[config.mk]
export PLATFORM = ihp-sg13g2
export DESIGN_NAME = dmem_arbiter
export DESIGN_NICKNAME = d
export VERILOG_FILES = /design/src/rtl/dmem_arbiter.sv
export SDC_FILE = /design/constraint.sdc
export NUM_CORES = 1
export LEC_CHECK = 0
export ABC_AREA = 1
export ABC_CLOCK_PERIOD_IN_PS = 1000
export BUFFER_PORTS_ARGS = -buffer_cell sg13g2_buf_2
export CAP_MARGIN = 5
export CORE_ASPECT_RATIO = 1.2
export CORE_MARGIN = 25
export CORE_UTILIZATION = 35
export CTS_CLUSTER_SIZE = 6
export DETAILED_ROUTE_END_ITERATION = 12
export PLACE_DENSITY = 0.88
export SLEW_MARGIN = 20
export SYNTH_ARGS = -nofsm -noshare
export SYNTH_HDL_FRONTEND = slang
export SYNTH_SLANG_ARGS = --single-unit
[constraint.sdc]
create_clock -name clk -period 1 [get_ports clk]
set_clock_uncertainty 0.05 [all_clocks]
set_input_delay 0.2 -clock clk [delete_from_list [all_inputs] [get_ports clk]]
set_output_delay 0.2 -clock clk [all_outputs]
set_load 0.05 [all_outputs]
[src/rtl/dmem_arbiter.sv]
// rtl/dmem_arbiter.sv - d_cache port arbiter between MEM stage and external loader/debug port
// Core wins collisions until it has taken MAXCORE grants back to back, then external wins one.
module dmem_arbiter #(
  parameter int DPW     = 32,
  parameter int MAXCORE = 4
) (
  input  logic           clk,
  input  logic           rst,
  input  logic           core_req,
  input  logic           core_we,
  input  logic [DPW-1:0] core_addr,
  input  logic [DPW-1:0] core_wd,
  output logic           core_stall,
  output logic [DPW-1:0] core_rd,
  input  logic           ext_valid,
  input  logic           ext_we,
  input  logic [DPW-1:0] ext_addr,
  input  logic [DPW-1:0] ext_wd,
  output logic           ext_ready,
  output logic [DPW-1:0] ext_rdata,
  output logic           ext_rvalid,
  output logic [DPW-1:0] mem_addr,
  output logic [DPW-1:0] mem_wd,
  output logic           mem_we,
  input  logic [DPW-1:0] mem_rd,
  output logic [1:0]     grant
);

  localparam int CW = (MAXCORE < 1) ? 1 : $clog2(MAXCORE + 1);
  localparam logic [CW-1:0] CNT_MAX = CW'(MAXCORE);

  localparam logic [1:0] GNT_NONE = 2'b00;
  localparam logic [1:0] GNT_CORE = 2'b01;
  localparam logic [1:0] GNT_EXT  = 2'b10;

  logic [CW-1:0] starve_cnt;
  logic          at_limit;

  // With MAXCORE=0 the counter never leaves 0, so the external side always wins.
  assign at_limit = (starve_cnt == CNT_MAX);

  always_comb begin
    grant = GNT_NONE;
    if (!rst) begin
      if (ext_valid && (!core_req || at_limit)) begin
        grant = GNT_EXT;
      end else if (core_req) begin
        grant = GNT_CORE;
      end
    end
  end

  always_comb begin
    mem_addr = '0;
    mem_wd   = '0;
    mem_we   = 1'b0;
    case (grant)
      GNT_CORE: begin
        mem_addr = core_addr;
        mem_wd   = core_wd;
        mem_we   = core_we;
      end
      GNT_EXT: begin
        mem_addr = ext_addr;
        mem_wd   = ext_wd;
        mem_we   = ext_we;
      end
      default: ;
    endcase
  end

  assign core_stall = core_req && !rst && (grant != GNT_CORE);
  assign core_rd    = mem_rd;
  assign ext_ready  = (grant == GNT_EXT);

  always_ff @(posedge clk) begin
    if (rst) begin
      starve_cnt <= '0;
    end else if (grant == GNT_EXT || !ext_valid) begin
      starve_cnt <= '0;
    end else if (grant == GNT_CORE && !at_limit) begin
      starve_cnt <= starve_cnt + CW'(1);
    end
  end

  // External read data is captured from the cache on the accepting edge.
  always_ff @(posedge clk) begin
    if (rst) begin
      ext_rdata  <= '0;
      ext_rvalid <= 1'b0;
    end else if (ext_valid && ext_ready && !ext_we) begin
      ext_rdata  <= mem_rd;
      ext_rvalid <= 1'b1;
    end else begin
      ext_rvalid <= 1'b0;
    end
  end

endmodule

* Word level (Yosys, flattened, before mapping)
Index checks and enable logic that the tools add are counted.
Word-level totals: output and inout bits 134, input port bits 166, register bits 36
Cells by class: add/sub/neg operators 1, muxes and demuxes 7, eq/ne operators 4, reductions and logical operators 14
Operator list (count):
- $pmux 32 s2 | 2
- $logic_and 1x1->1 | 6
- $logic_not 1->1 | 5
- $mux 2 | 2
- $add 3x1->3 const B | 1
- $eq 3x3->1 const B | 1
- $eq 2x1->1 const B | 1
- $eq 2x2->1 const B | 1
- $logic_or 1x1->1 | 2
- $mux 1 | 2
- $ne 2x1->1 const B | 1
- $pmux 1 s2 | 1
- $reduce_or 2->1 | 1

* Longest topological paths before layout
Gate-level depths: netlist (run 1).
depth after elaboration 9, depth in mapped cells 9, depth with buffers taken out 6

* Worst setup path after synthesis (run 1)
No wires, ideal clock.
kind input to output, from input port rst, to output port mem_addr[0], stages on the path 7, arrival 1.062 ns, data required time 0.750 ns, path slack -0.312 ns, cell sequence inv_2 nand2_1 inv_1 nand2_1 buf_2 buf_2 o21ai_1
On the way: longest elaborated chain between the ends 3, elaborated cells on any way between the ends 4
RTL lines:
- start: declaration | RTL line 8 | input logic rst,
- $mux 2 * | RTL line 44 | if (!rst) begin
- $eq 2x2->1 / $eq 2x1->1 (equally long branches) | RTL line 57 | case (grant)
- $pmux 32 s2 * | RTL line 57
- end: declaration | RTL line 22 | output logic [DPW-1:0] mem_addr,
Mark *: on every way between the ends. The rest lies on a longest branch, timed or not.

* Worst setup path after layout (run 1)
from register starve_cnt[0], to output port mem_addr[26]
On the way: longest elaborated chain between the ends 7, elaborated cells on any way between the ends 8
RTL lines:
- start: declaration | RTL line 36 | logic [CW-1:0] starve_cnt;
- start signal: assignment | RTL line 82 | starve_cnt <= starve_cnt + CW'(1);
- $eq 3x3->1 * | RTL line 40 | assign at_limit = (starve_cnt == CNT_MAX);
- $logic_or 1x1->1 * | RTL line 45 | if (ext_valid && (!core_req || at_limit)) begin
- $logic_and 1x1->1 * | RTL line 45
- $mux 2 * | RTL line 45
- $mux 2 * | RTL line 44
- $eq 2x2->1 / $eq 2x1->1 (equally long branches) | RTL line 57
- $pmux 32 s2 * | RTL line 57
Marked as above.

==> results of run 1 <==
-- per-layer routing --
layer | wire, um | up-vias | share of wire [%] | global-route usage, %
Metal4 | 1440 | 6 | 6.0 | 0.334
Metal2 | 13600 | 1905 | 57 | 27.9
Metal3 | 8600 | 198 | 36 | 13.1
Metal5 | 83 | - | 0.35 | 0
Metal1 | - | 2155 | - | -
-- cells in the mapped netlist --
master / instances
nand2_1: 100
buf_2: 11
nor3_1: 1
tiehi: 1
nand2b_1: 32
nand2_2: 2
nand3_1: 3
nor2b_1: 33
xnor2_1: 1
inv_2: 1
buf_1: 46
nor2_1: 4
buf_4: 3
dfrbpq_1: 36
inv_1: 102
nand4_1: 32
o21ai_1: 65
nor2_2: 1
buf_8: 5
and2_1: 1
-- final cells by class --
cell class / instances / area [sq um] / share of cell area, %
clock buffer: 9 / 131 / 1.35
sequential: 36 / 1770 / 18.3
timing repair buffer: 388 / 4370 / 45.2
tie: 36 / 261 / 2.71
clock inverter: 4 / 21.8 / 0.226
inverter: 103 / 593 / 6.15
multi-input combinational: 275 / 2510 / 26.0
-- cell families (layout without fill, tap and decap cells) --
| kind of cell | Yosys count | in the layout |
|---|---|---|
| other | 1 | 36 |
| AND/OR/NAND/NOR | 209 | 209 |
| buffers and inverters | 168 | 504 |
| AO/OA/AOI/OAI | 65 | 65 |
| XOR/XNOR | 1 | 1 |
| flip-flops | 36 | 36 |
-- state kept, by name, indices dropped and copies added, names as in the netlist --
signal and cells:
ext_rdata 32, ext_rvalid 1, starve_cnt 3
-- how the worst max path moves through the flow --
| stage | from | endpoint | slack, ns | depth (start not counted) |
|---|---|---|---|---|
| global route | starve_cnt[0]$_SDFFE_PP0P_ | mem_addr[26] | -0.62 | 10 |
| finish | starve_cnt[0]$_SDFFE_PP0P_ | mem_addr[26] | -0.51 | 10 |
| floorplan | rst | mem_addr[0] | -0.22 | 7 |
| global placement | rst | mem_addr[9] | -0.33 | 8 |
| detailed placement | rst | mem_addr[1] | -0.35 | 8 |
| CTS | starve_cnt[1]$_SDFFE_PP0P_ | mem_wd[16] | -0.49 | 10 |
-- metrics by stage --
step	worst slack, ns	utilization (%)	cell area, sq um
3_3_place_gp	-0.334	57.8	8560
5_1_grt	-0.620	65.2	9650
6_report	-0.508	65.2	9650
2_1_floorplan	-0.217	-	5810
3_5_place_dp	-0.352	57.8	8560
4_1_cts	-0.490	62.9	9310
-- power by group through the flow --
| stage | logic (mW) | clock network (mW) | registers, mW |
|---|---|---|---|
| 2_1_floorplan | 0.730 | 0 | 2.11 |
| 3_3_place_gp | 1.28 | 0 | 2.04 |
| 3_5_place_dp | 1.30 | 0 | 2.04 |
| 4_1_cts | 1.41 | 0.711 | 2.01 |
| 5_1_grt | 1.57 | 0.779 | 2.02 |
| 6_report | 1.49 | 0.682 | 2.01 |
-- worst register-to-register path, stage by stage (launching register included) --
cell	delay, ns
dfrbpq_2	0.19
nor2_2	0.08
nand2_2	0.06
nand2_2	0.03
buf_1	0.09
buf_8	0.09
nand3_1	0.09
buf_2	0.11
buf_4	0.09
nand2b_1	0.04
nor2b_1	0.10
-- timing repair --
| item | in CTS | in global routing |
|---|---|---|
| pin swaps | 1 | 4 |
| resized for setup | 104 | 45 |
| hold buffers | 0 | 0 |
| setup buffers | 5 | 11 |
| setup endpoints to repair | 102 | 102 |
==> metrics.csv, run 1 <==
metric,value,unit
core area,14800,sq um
H-tree depth,3,
failing checks,negative setup slack,
Die Height,185,um
"Clk pin slew, worst setup/hold paths",0.04,ns
Worst Hold Path EP,ext_rdata[14]$_SDFFE_PP0P_,
mux share of post-synthesis cell area,0,%
Filler Cell Count,778,
maxcap violations,0,
Worst Setup End Kind,primary output,
number of global-route vias before repair,3997,
Post-Syn Area per Cell,11.0,sq um
Iter 0 DRT Violations,418,
Top delay family on crit path,buffers and inverters,
placed insts,826,
Seq cells post-synth,36,
top cell type's share of synthesized area,33.3,%
TritonRoute pass-1 iters,5,
global-route wire length before repair,31500,um
"most common cell after layout, fill and taps aside",buf_2,
I/O Buffers,299,
worst hold path startpoint,mem_rd[14],
share of post-route cells with drive strength above 1,46.9,%
critical path's slowest cell,dfrbpq_2,
Fin. Hold Viols,0,
switching power,1.22,mW
pin count of the biggest net entering global routing,9,
status,"complete, but fails checks",
Overflow after GRT,0,
Pwr Density,433,nW/um^2
reg2reg setup slack,-0.16,ns
max-fanout violation count,0,
Yosys top cell by area,dfrbpq_1,
Synth cell types,20,
"Slew Viols, Final",0,
final setup TNS,-34.48,ns
Initial Util,35.8,%
Hold Path Cell Cnt,5,
DIE WIDTH,162,um
largest family of logic cells by synthesized area,simple AND/OR/NAND/NOR gates,
"non-filler cells, final",851,
via count,4264,
Routed Antenna Nets,0,
clk sink count,36,
Routed WL,23800,um
Cells after Synth,480,
Sequential Power Share,48.2,%
post-route minimum period,1.51,ns
Worst Path Arrival,1.26,ns
worst skew pair latency,0.22,ns
Leak,408,nW
DRC violations left,0,
row count,35,
CP Buf/Inv Count,4,
Worst slew margin,93.6,%
Final period util,151,%
CP max stage delay,0.19,ns
Post-DP HPWL,19400,um
Layout Nets,1015,
Reg2Reg Depth,10,
I/O pin cnt,300,
worst-path maximum fanout,8,
combinational share of power,35.5,%
routability cong.,0.606,
R2R Path Start,starve_cnt[0]$_SDFFE_PP0P_,
worst path cell trace,nor2_2 > nand2_2 > nand2_2 > and2_2 > buf_8 > buf_16 > buf_8 > nand2_1 > o21ai_1 > buf_4,
internal power contribution,2.96,mW
Syn Std Cell Area,5300,sq um
Reg2Reg Capture Point,ext_rdata[23]$_SDFFE_PP0P_,
fmax,0.663,GHz
die outline area,30000,sq um
worst vdd ir,0.00744,V
xor/xnor cell area share of the yosys netlist,0.274,%
Via density,5.01,
most frequent cells in the layout,"buf_2, inv_1, buf_4",
root buf cell,buf_4,
gr usage total,9.87,%
"Setup violations, final",102,
sequential area share after synthesis,33.3,%
Min Hold Slack,0.206,ns
synth top area cells,"dfrbpq_1, nand2_1, o21ai_1",
n_taps,0,
Crit Path Class,flop to primary output,
Critical Path RT,0.75,ns
Sw Share,29.2,%
initial antenna violation count,0,
fin worst setup slack,-0.508,ns
compound-cell area share of the yosys netlist,11.1,%
cts bufs inserted,9,
simple-gate share of the synthesized area,33.4,%
clock buffer depth,2,
Routed WL per cell,27.9,um
P&R area growth vs syn,82.0,%
Clock power frac,16.3,%
CP Launch Type,flop,
Worst Max-Slew Pin Slew,0.160,ns
Total Power,4.18,mW
worst min path class,primary input to flop,
# diodes,0,
CTS tree,done,
Yosys warning total,1,
RSZ-0062 raised after global routing,true,
Power figures use the tool's default switching activity.
==> run 2: changes to the inputs <==
--- a/config.mk
+++ b/config.mk
@@ -6,5 +6,4 @@
 export NUM_CORES = 1
 export LEC_CHECK = 0
-export ABC_AREA = 1
 export ABC_CLOCK_PERIOD_IN_PS = 1000
 export BUFFER_PORTS_ARGS = -buffer_cell sg13g2_buf_2
@@ -15,5 +14,5 @@
 export CTS_CLUSTER_SIZE = 6
 export DETAILED_ROUTE_END_ITERATION = 12
-export PLACE_DENSITY = 0.88
+export PLACE_DENSITY = 0.9
 export SLEW_MARGIN = 20
 export SYNTH_ARGS = -nofsm -noshare
==> constraint.sdc (replaced) <==
create_clock -name clk -period 1 [get_ports clk]
set_clock_uncertainty 0.05 [all_clocks]
set_input_delay 0.05 -clock clk [delete_from_list [all_inputs] [get_ports clk]]
set_output_delay 0.05 -clock clk [all_outputs]
set_load 0.05 [all_outputs]
==> metrics.csv, run 2 <==
metric,value,unit
mux share of post-synthesis cell area,12.3,%
gr usage total,12.0,%
Hold Path Cell Cnt,3,
Post-synth top cells,"inv_1, o21ai_1, nand3_1",
DRC violations left,0,
row count,33,
R2R Path Start,starve_cnt[1]$_SDFFE_PP0P_,
# diodes,0,
worst-path maximum fanout,7,
Post-DP HPWL,19500,um
most frequent cells in the layout,"buf_2, buf_4, inv_1",
Final period util,150,%
pin count of the biggest net entering global routing,9,
Crit Path Class,flop to primary output,
TritonRoute pass-1 iters,5,
Yosys top cell by area,dfrbpq_1,
routability cong.,0.637,
"most common cell after layout, fill and taps aside",buf_2,
Most used DFF post-synth,dfrbpq_1,
worst vdd ir,0.00335,V
die outline area,28200,sq um
WL Metal2,14200,um
multi-input logic area,2240,sq um
Via density,5.55,
CTS tree,done,
Initial Util,36.4,%
top cell type's share of synthesized area,36.3,%
I/O Buffers,299,
biggest regs,"ext_rdata x32, starve_cnt x3, ext_rvalid x1",
Worst Max-Slew Pin Slew,0.207,ns
Post-Syn Area per Cell,12.9,sq um
failing checks,negative setup slack,
I/O pin cnt,300,
Filler Cell Count,491,
Die Height,179,um
fin worst setup slack,-0.505,ns
largest family of logic cells by synthesized area,simple AND/OR/NAND/NOR gates,
simple-gate share of the synthesized area,20.7,%
CP Launch Type,flop,
Cells after Synth,378,
DIE WIDTH,158,um
Routed WL,27600,um
share of post-route cells with drive strength above 1,48.1,%
Routed Antenna Nets,0,
cts bufs inserted,9,
routed wl Metal3,10900,um
Synth cell types,17,
"Setup violations, final",101,
Syn Std Cell Area,4860,sq um
maxcap violations,0,
clk sink count,36,
root buf cell,buf_4,
Worst slew margin,91.8,%
P&R area growth vs syn,116,%
"Clk pin slew, worst setup/hold paths",0.04,ns
Fin. Hold Viols,0,
"Slew Viols, Final",0,
Min Hold Slack,0.0455,ns
number of flip-flops in the largest register,32,
core area,13400,sq um
initial antenna violation count,0,
Critical Path RT,0.90,ns
Seq cells post-synth,36,
sequential area share after synthesis,36.3,%
Yosys warning total,1,
worst hold path startpoint,ext_valid,
synth top area cells,"dfrbpq_1, mux2_1, o21ai_1",
Reg area,1770,sq um
Routed WL per cell,35.1,um
Pwr Density,420,nW/um^2
Iter 0 DRT Violations,365,
final setup TNS,-37.03,ns
Overflow after GRT,0,
worst skew pair latency,0.21,ns
global-route wire length before repair,35800,um
clock buffer depth,2,
H-tree depth,3,
Largest Register,ext_rdata,
Reg2Reg Depth,8,
max-fanout violation count,0,
compound-cell area share of the yosys netlist,12.3,%
via count,4363,
n_taps,0,
post-route minimum period,1.50,ns
top-count cell post-synth,inv_1,
Worst Path Arrival,1.40,ns
number of global-route vias before repair,4106,
DR WL Metal4,2450,um
RSZ-0062 raised after global routing,true,
worst min path class,primary input to flop,
Worst Setup End Kind,primary output,
fmax,0.665,GHz
Layout Nets,950,
status,"complete, but fails checks",
xor/xnor cell area share of the yosys netlist,0.299,%
Worst Setup SP,starve_cnt[1]$_SDFFE_PP0P_,
Leak,318,nW
[run 2: final timing paths]
check | endpoint | slack [ns]
setup / recovery | mem_addr[12] | -0.50
hold / removal | starve_cnt[2]$_SDFFE_PP0P_ | 0.05
hold reg to reg | ext_rdata[19]$_SDFFE_PP0P_ | 0.34
setup reg to reg | ext_rdata[30]$_SDFFE_PP0P_ | -0.27
[run 2: power by group]
group	total [mW]	switching (mW)	internal [mW]
registers	2.02	0.0170	2.01
logic	1.72	0.912	0.804
clock network	0.673	0.331	0.342
[run 2: logic make-up (layout without fill, tap and decap cells)]
logic type | Yosys count | count (layout)
simple gates | 110 | 110
buf+inv | 131 | 504
other cells | 1 | 36
mux | 33 | 33
xor+xnor | 1 | 1
compound gates | 66 | 66
flops | 36 | 36
[run 2: area by class of cell]
cell class                      count  area share, %
Tie cell                           36           2.49
Sequential cell                    36           16.9
Inverter                           67           3.53
Multi-Input combinational cell    210           21.4
Clock buffer                        9           1.24
Timing Repair Buffer              424           54.3
Clock inverter                      4          0.207
[run 2: what timing repair did]
| item | in CTS | in global routing |
|---|---|---|
| gates resized for setup | 138 | 29 |
| pin swaps | 38 | 34 |
| endpoints found under the setup margin | 101 | 103 |
| hold buffers | 30 | 2 |
| setup buffers | 28 | 9 |
| endpoints found under the hold margin | 30 | 2 |
[run 2: per-layer routing]
metal	part of all wire, %	global-route usage (%)
Metal5	0.16	0
Metal4	8.9	0.975
Metal3	39	16.1
Metal2	52	33.2
[run 2: critical path, stage by stage (launching register included)]
cell      delay (ns)
dfrbpq_2        0.19
buf_1           0.08
buf_8           0.08
nor2b_2         0.03
nand3b_1        0.05
nand3b_1        0.12
buf_8           0.14
buf_16          0.09
buf_8           0.07
o21ai_1         0.15
buf_4           0.19
[run 2: through the flow]
| stage | cells | area, sq um | utilization, % | total power, mW | worst slack, ns |
|---|---|---|---|---|---|
| 2_1_floorplan | 413 | 5270 | - | 2.78 | -0.136 |
| 3_3_place_gp | 721 | 8200 | 61.4 | 3.30 | -0.103 |
| 3_5_place_dp | 723 | 8220 | 61.5 | 3.33 | -0.454 |
| 4_1_cts | 794 | 10300 | 76.8 | 4.30 | -0.380 |
| 5_1_grt | 786 | 10500 | 78.6 | 4.54 | -0.578 |
| 6_report | 786 | 10500 | 78.6 | 4.41 | -0.505 |
==> run 3: changes to the inputs <==
Settings changed: SKIP_CTS_REPAIR_TIMING set to 1.
==> metrics.csv, run 3 (synthesis gave the netlist of run 2 again) <==
metric,value,unit
status,"complete, but fails checks",
failing checks,negative setup slack,
worst vdd ir,0.00367,V
Final period util,142,%
Fin. Hold Viols,0,
maxcap violations,0,
Via density,5.29,
Overflow after GRT,0,
clk sink count,36,
number of flip-flops in the largest register,32,
most frequent cells in the layout,"buf_2, buf_4, inv_1",
Leak,342,nW
Crit Path Class,flop to primary output,
TritonRoute pass-1 iters,4,
worst min path class,primary input to flop,
global-route wire length before repair,29100,um
row count,33,
Reg2Reg Depth,8,
I/O pin cnt,300,
DIE WIDTH,158,um
worst skew pair latency,0.21,ns
Routed Antenna Nets,0,
Post-DP HPWL,19500,um
Hold Path Cell Cnt,3,
post-route minimum period,1.42,ns
Layout Nets,940,
fmax,0.703,GHz
Filler Cell Count,577,
Largest Register,ext_rdata,
worst-path maximum fanout,6,
DRC violations left,0,
Die Height,179,um
fin worst setup slack,-0.423,ns
CP Launch Type,flop,
"Slew Viols, Final",0,
H-tree depth,3,
Worst Max-Slew Pin Slew,0.171,ns
Total Power,4.22,mW
DR WL Metal4,1580,um
die outline area,28200,sq um
Pwr Density,438,nW/um^2
"Clk pin slew, worst setup/hold paths",0.04,ns
initial antenna violation count,0,
"most common cell after layout, fill and taps aside",buf_2,
placed cell areas,8220,sq um
WL Metal2,12900,um
routed wl Metal3,10000,um
Routed WL per cell,31.7,um
CTS tree,done,
gr usage total,9.65,%
Routed WL,24600,um
share of post-route cells with drive strength above 1,46.9,%
pin count of the biggest net entering global routing,9,
Min Hold Slack,0.0235,ns
# diodes,0,
P&R area growth vs syn,97.8,%
Worst Path Arrival,1.32,ns
number of global-route vias before repair,3636,
n_taps,0,
root buf cell,buf_4,
Initial Util,36.4,%
max-fanout violation count,0,
final instance area,9620,sq um
Worst slew margin,93.2,%
Reg area,1770,sq um
"Setup violations, final",101,
cts bufs inserted,9,
via count,4103,
core area,13400,sq um
multi-input logic area,2220,sq um
Iter 0 DRT Violations,309,
clock buffer depth,2,
routability cong.,0.637,
I/O Buffers,299,
Worst Setup End Kind,primary output,
Critical Path RT,0.90,ns
RSZ-0062 raised after global routing,true,
biggest regs,"ext_rdata x32, starve_cnt x3, ext_rvalid x1",
-- run 3: cell count changes in the layout (fill, tap and decap cells not counted), sizes merged --
cell  before  now
buf      401  391
-- run 3: where the power goes --
part | internal, mW | switching, mW
registers | 2.01 | 0.0166
logic | 0.669 | 0.855
clock network | 0.341 | 0.327
-- run 3: worst paths after layout --
path / startpoint / to / slack (ns)
hold / removal: ext_valid / starve_cnt[2]$_SDFFE_PP0P_ / 0.02
hold reg to reg: ext_rdata[25]$_SDFFE_PP0P_ / ext_rdata[25]$_SDFFE_PP0P_ / 0.34
setup / recovery: starve_cnt[1]$_SDFFE_PP0P_ / mem_addr[24] / -0.42
setup reg to reg: starve_cnt[1]$_SDFFE_PP0P_ / ext_rdata[13]$_SDFFE_PP0P_ / -0.25
-- run 3: metal layers --
metal / vias up / part of all wire [%] / track usage [%]
Metal5: - / 0 / 0
Metal1: 1978 / - / -
Metal3: 231 / 41 / 14.7
Metal4: 0 / 6.4 / 0.211
Metal2: 1894 / 53 / 24.9
-- run 3: layout make-up --
| cell class | instances | share of cell area (%) |
|---|---|---|
| Inverter | 67 | 3.81 |
| Sequential cell | 36 | 18.4 |
| Timing Repair Buffer | 414 | 50.4 |
| Clock buffer | 9 | 1.36 |
| Clock inverter | 4 | 0.226 |
| Tie cell | 36 | 2.72 |
| Multi-Input combinational cell | 210 | 23.1 |
-- run 3: through the flow --
step	setup TNS (ns)	setup slack, ns	cells	util [%]
global route	-38.64	-0.511	776	72.0
global placement	-7.30	-0.103	721	61.4
finish	-30.24	-0.423	776	72.0
CTS	-29.92	-0.699	736	62.7
detailed placement	-12.80	-0.454	723	61.5
floorplan	-9.05	-0.136	413	-
-- run 3: worst max-delay path, cell delays in order, from the launching register on --
cell	delay, ns
dfrbpq_2	0.18
nand2b_1	0.09
o21ai_1	0.09
buf_2	0.12
buf_8	0.09
buf_1	0.10
buf_8	0.09
nand3_1	0.11
o21ai_1	0.07
buf_4	0.16
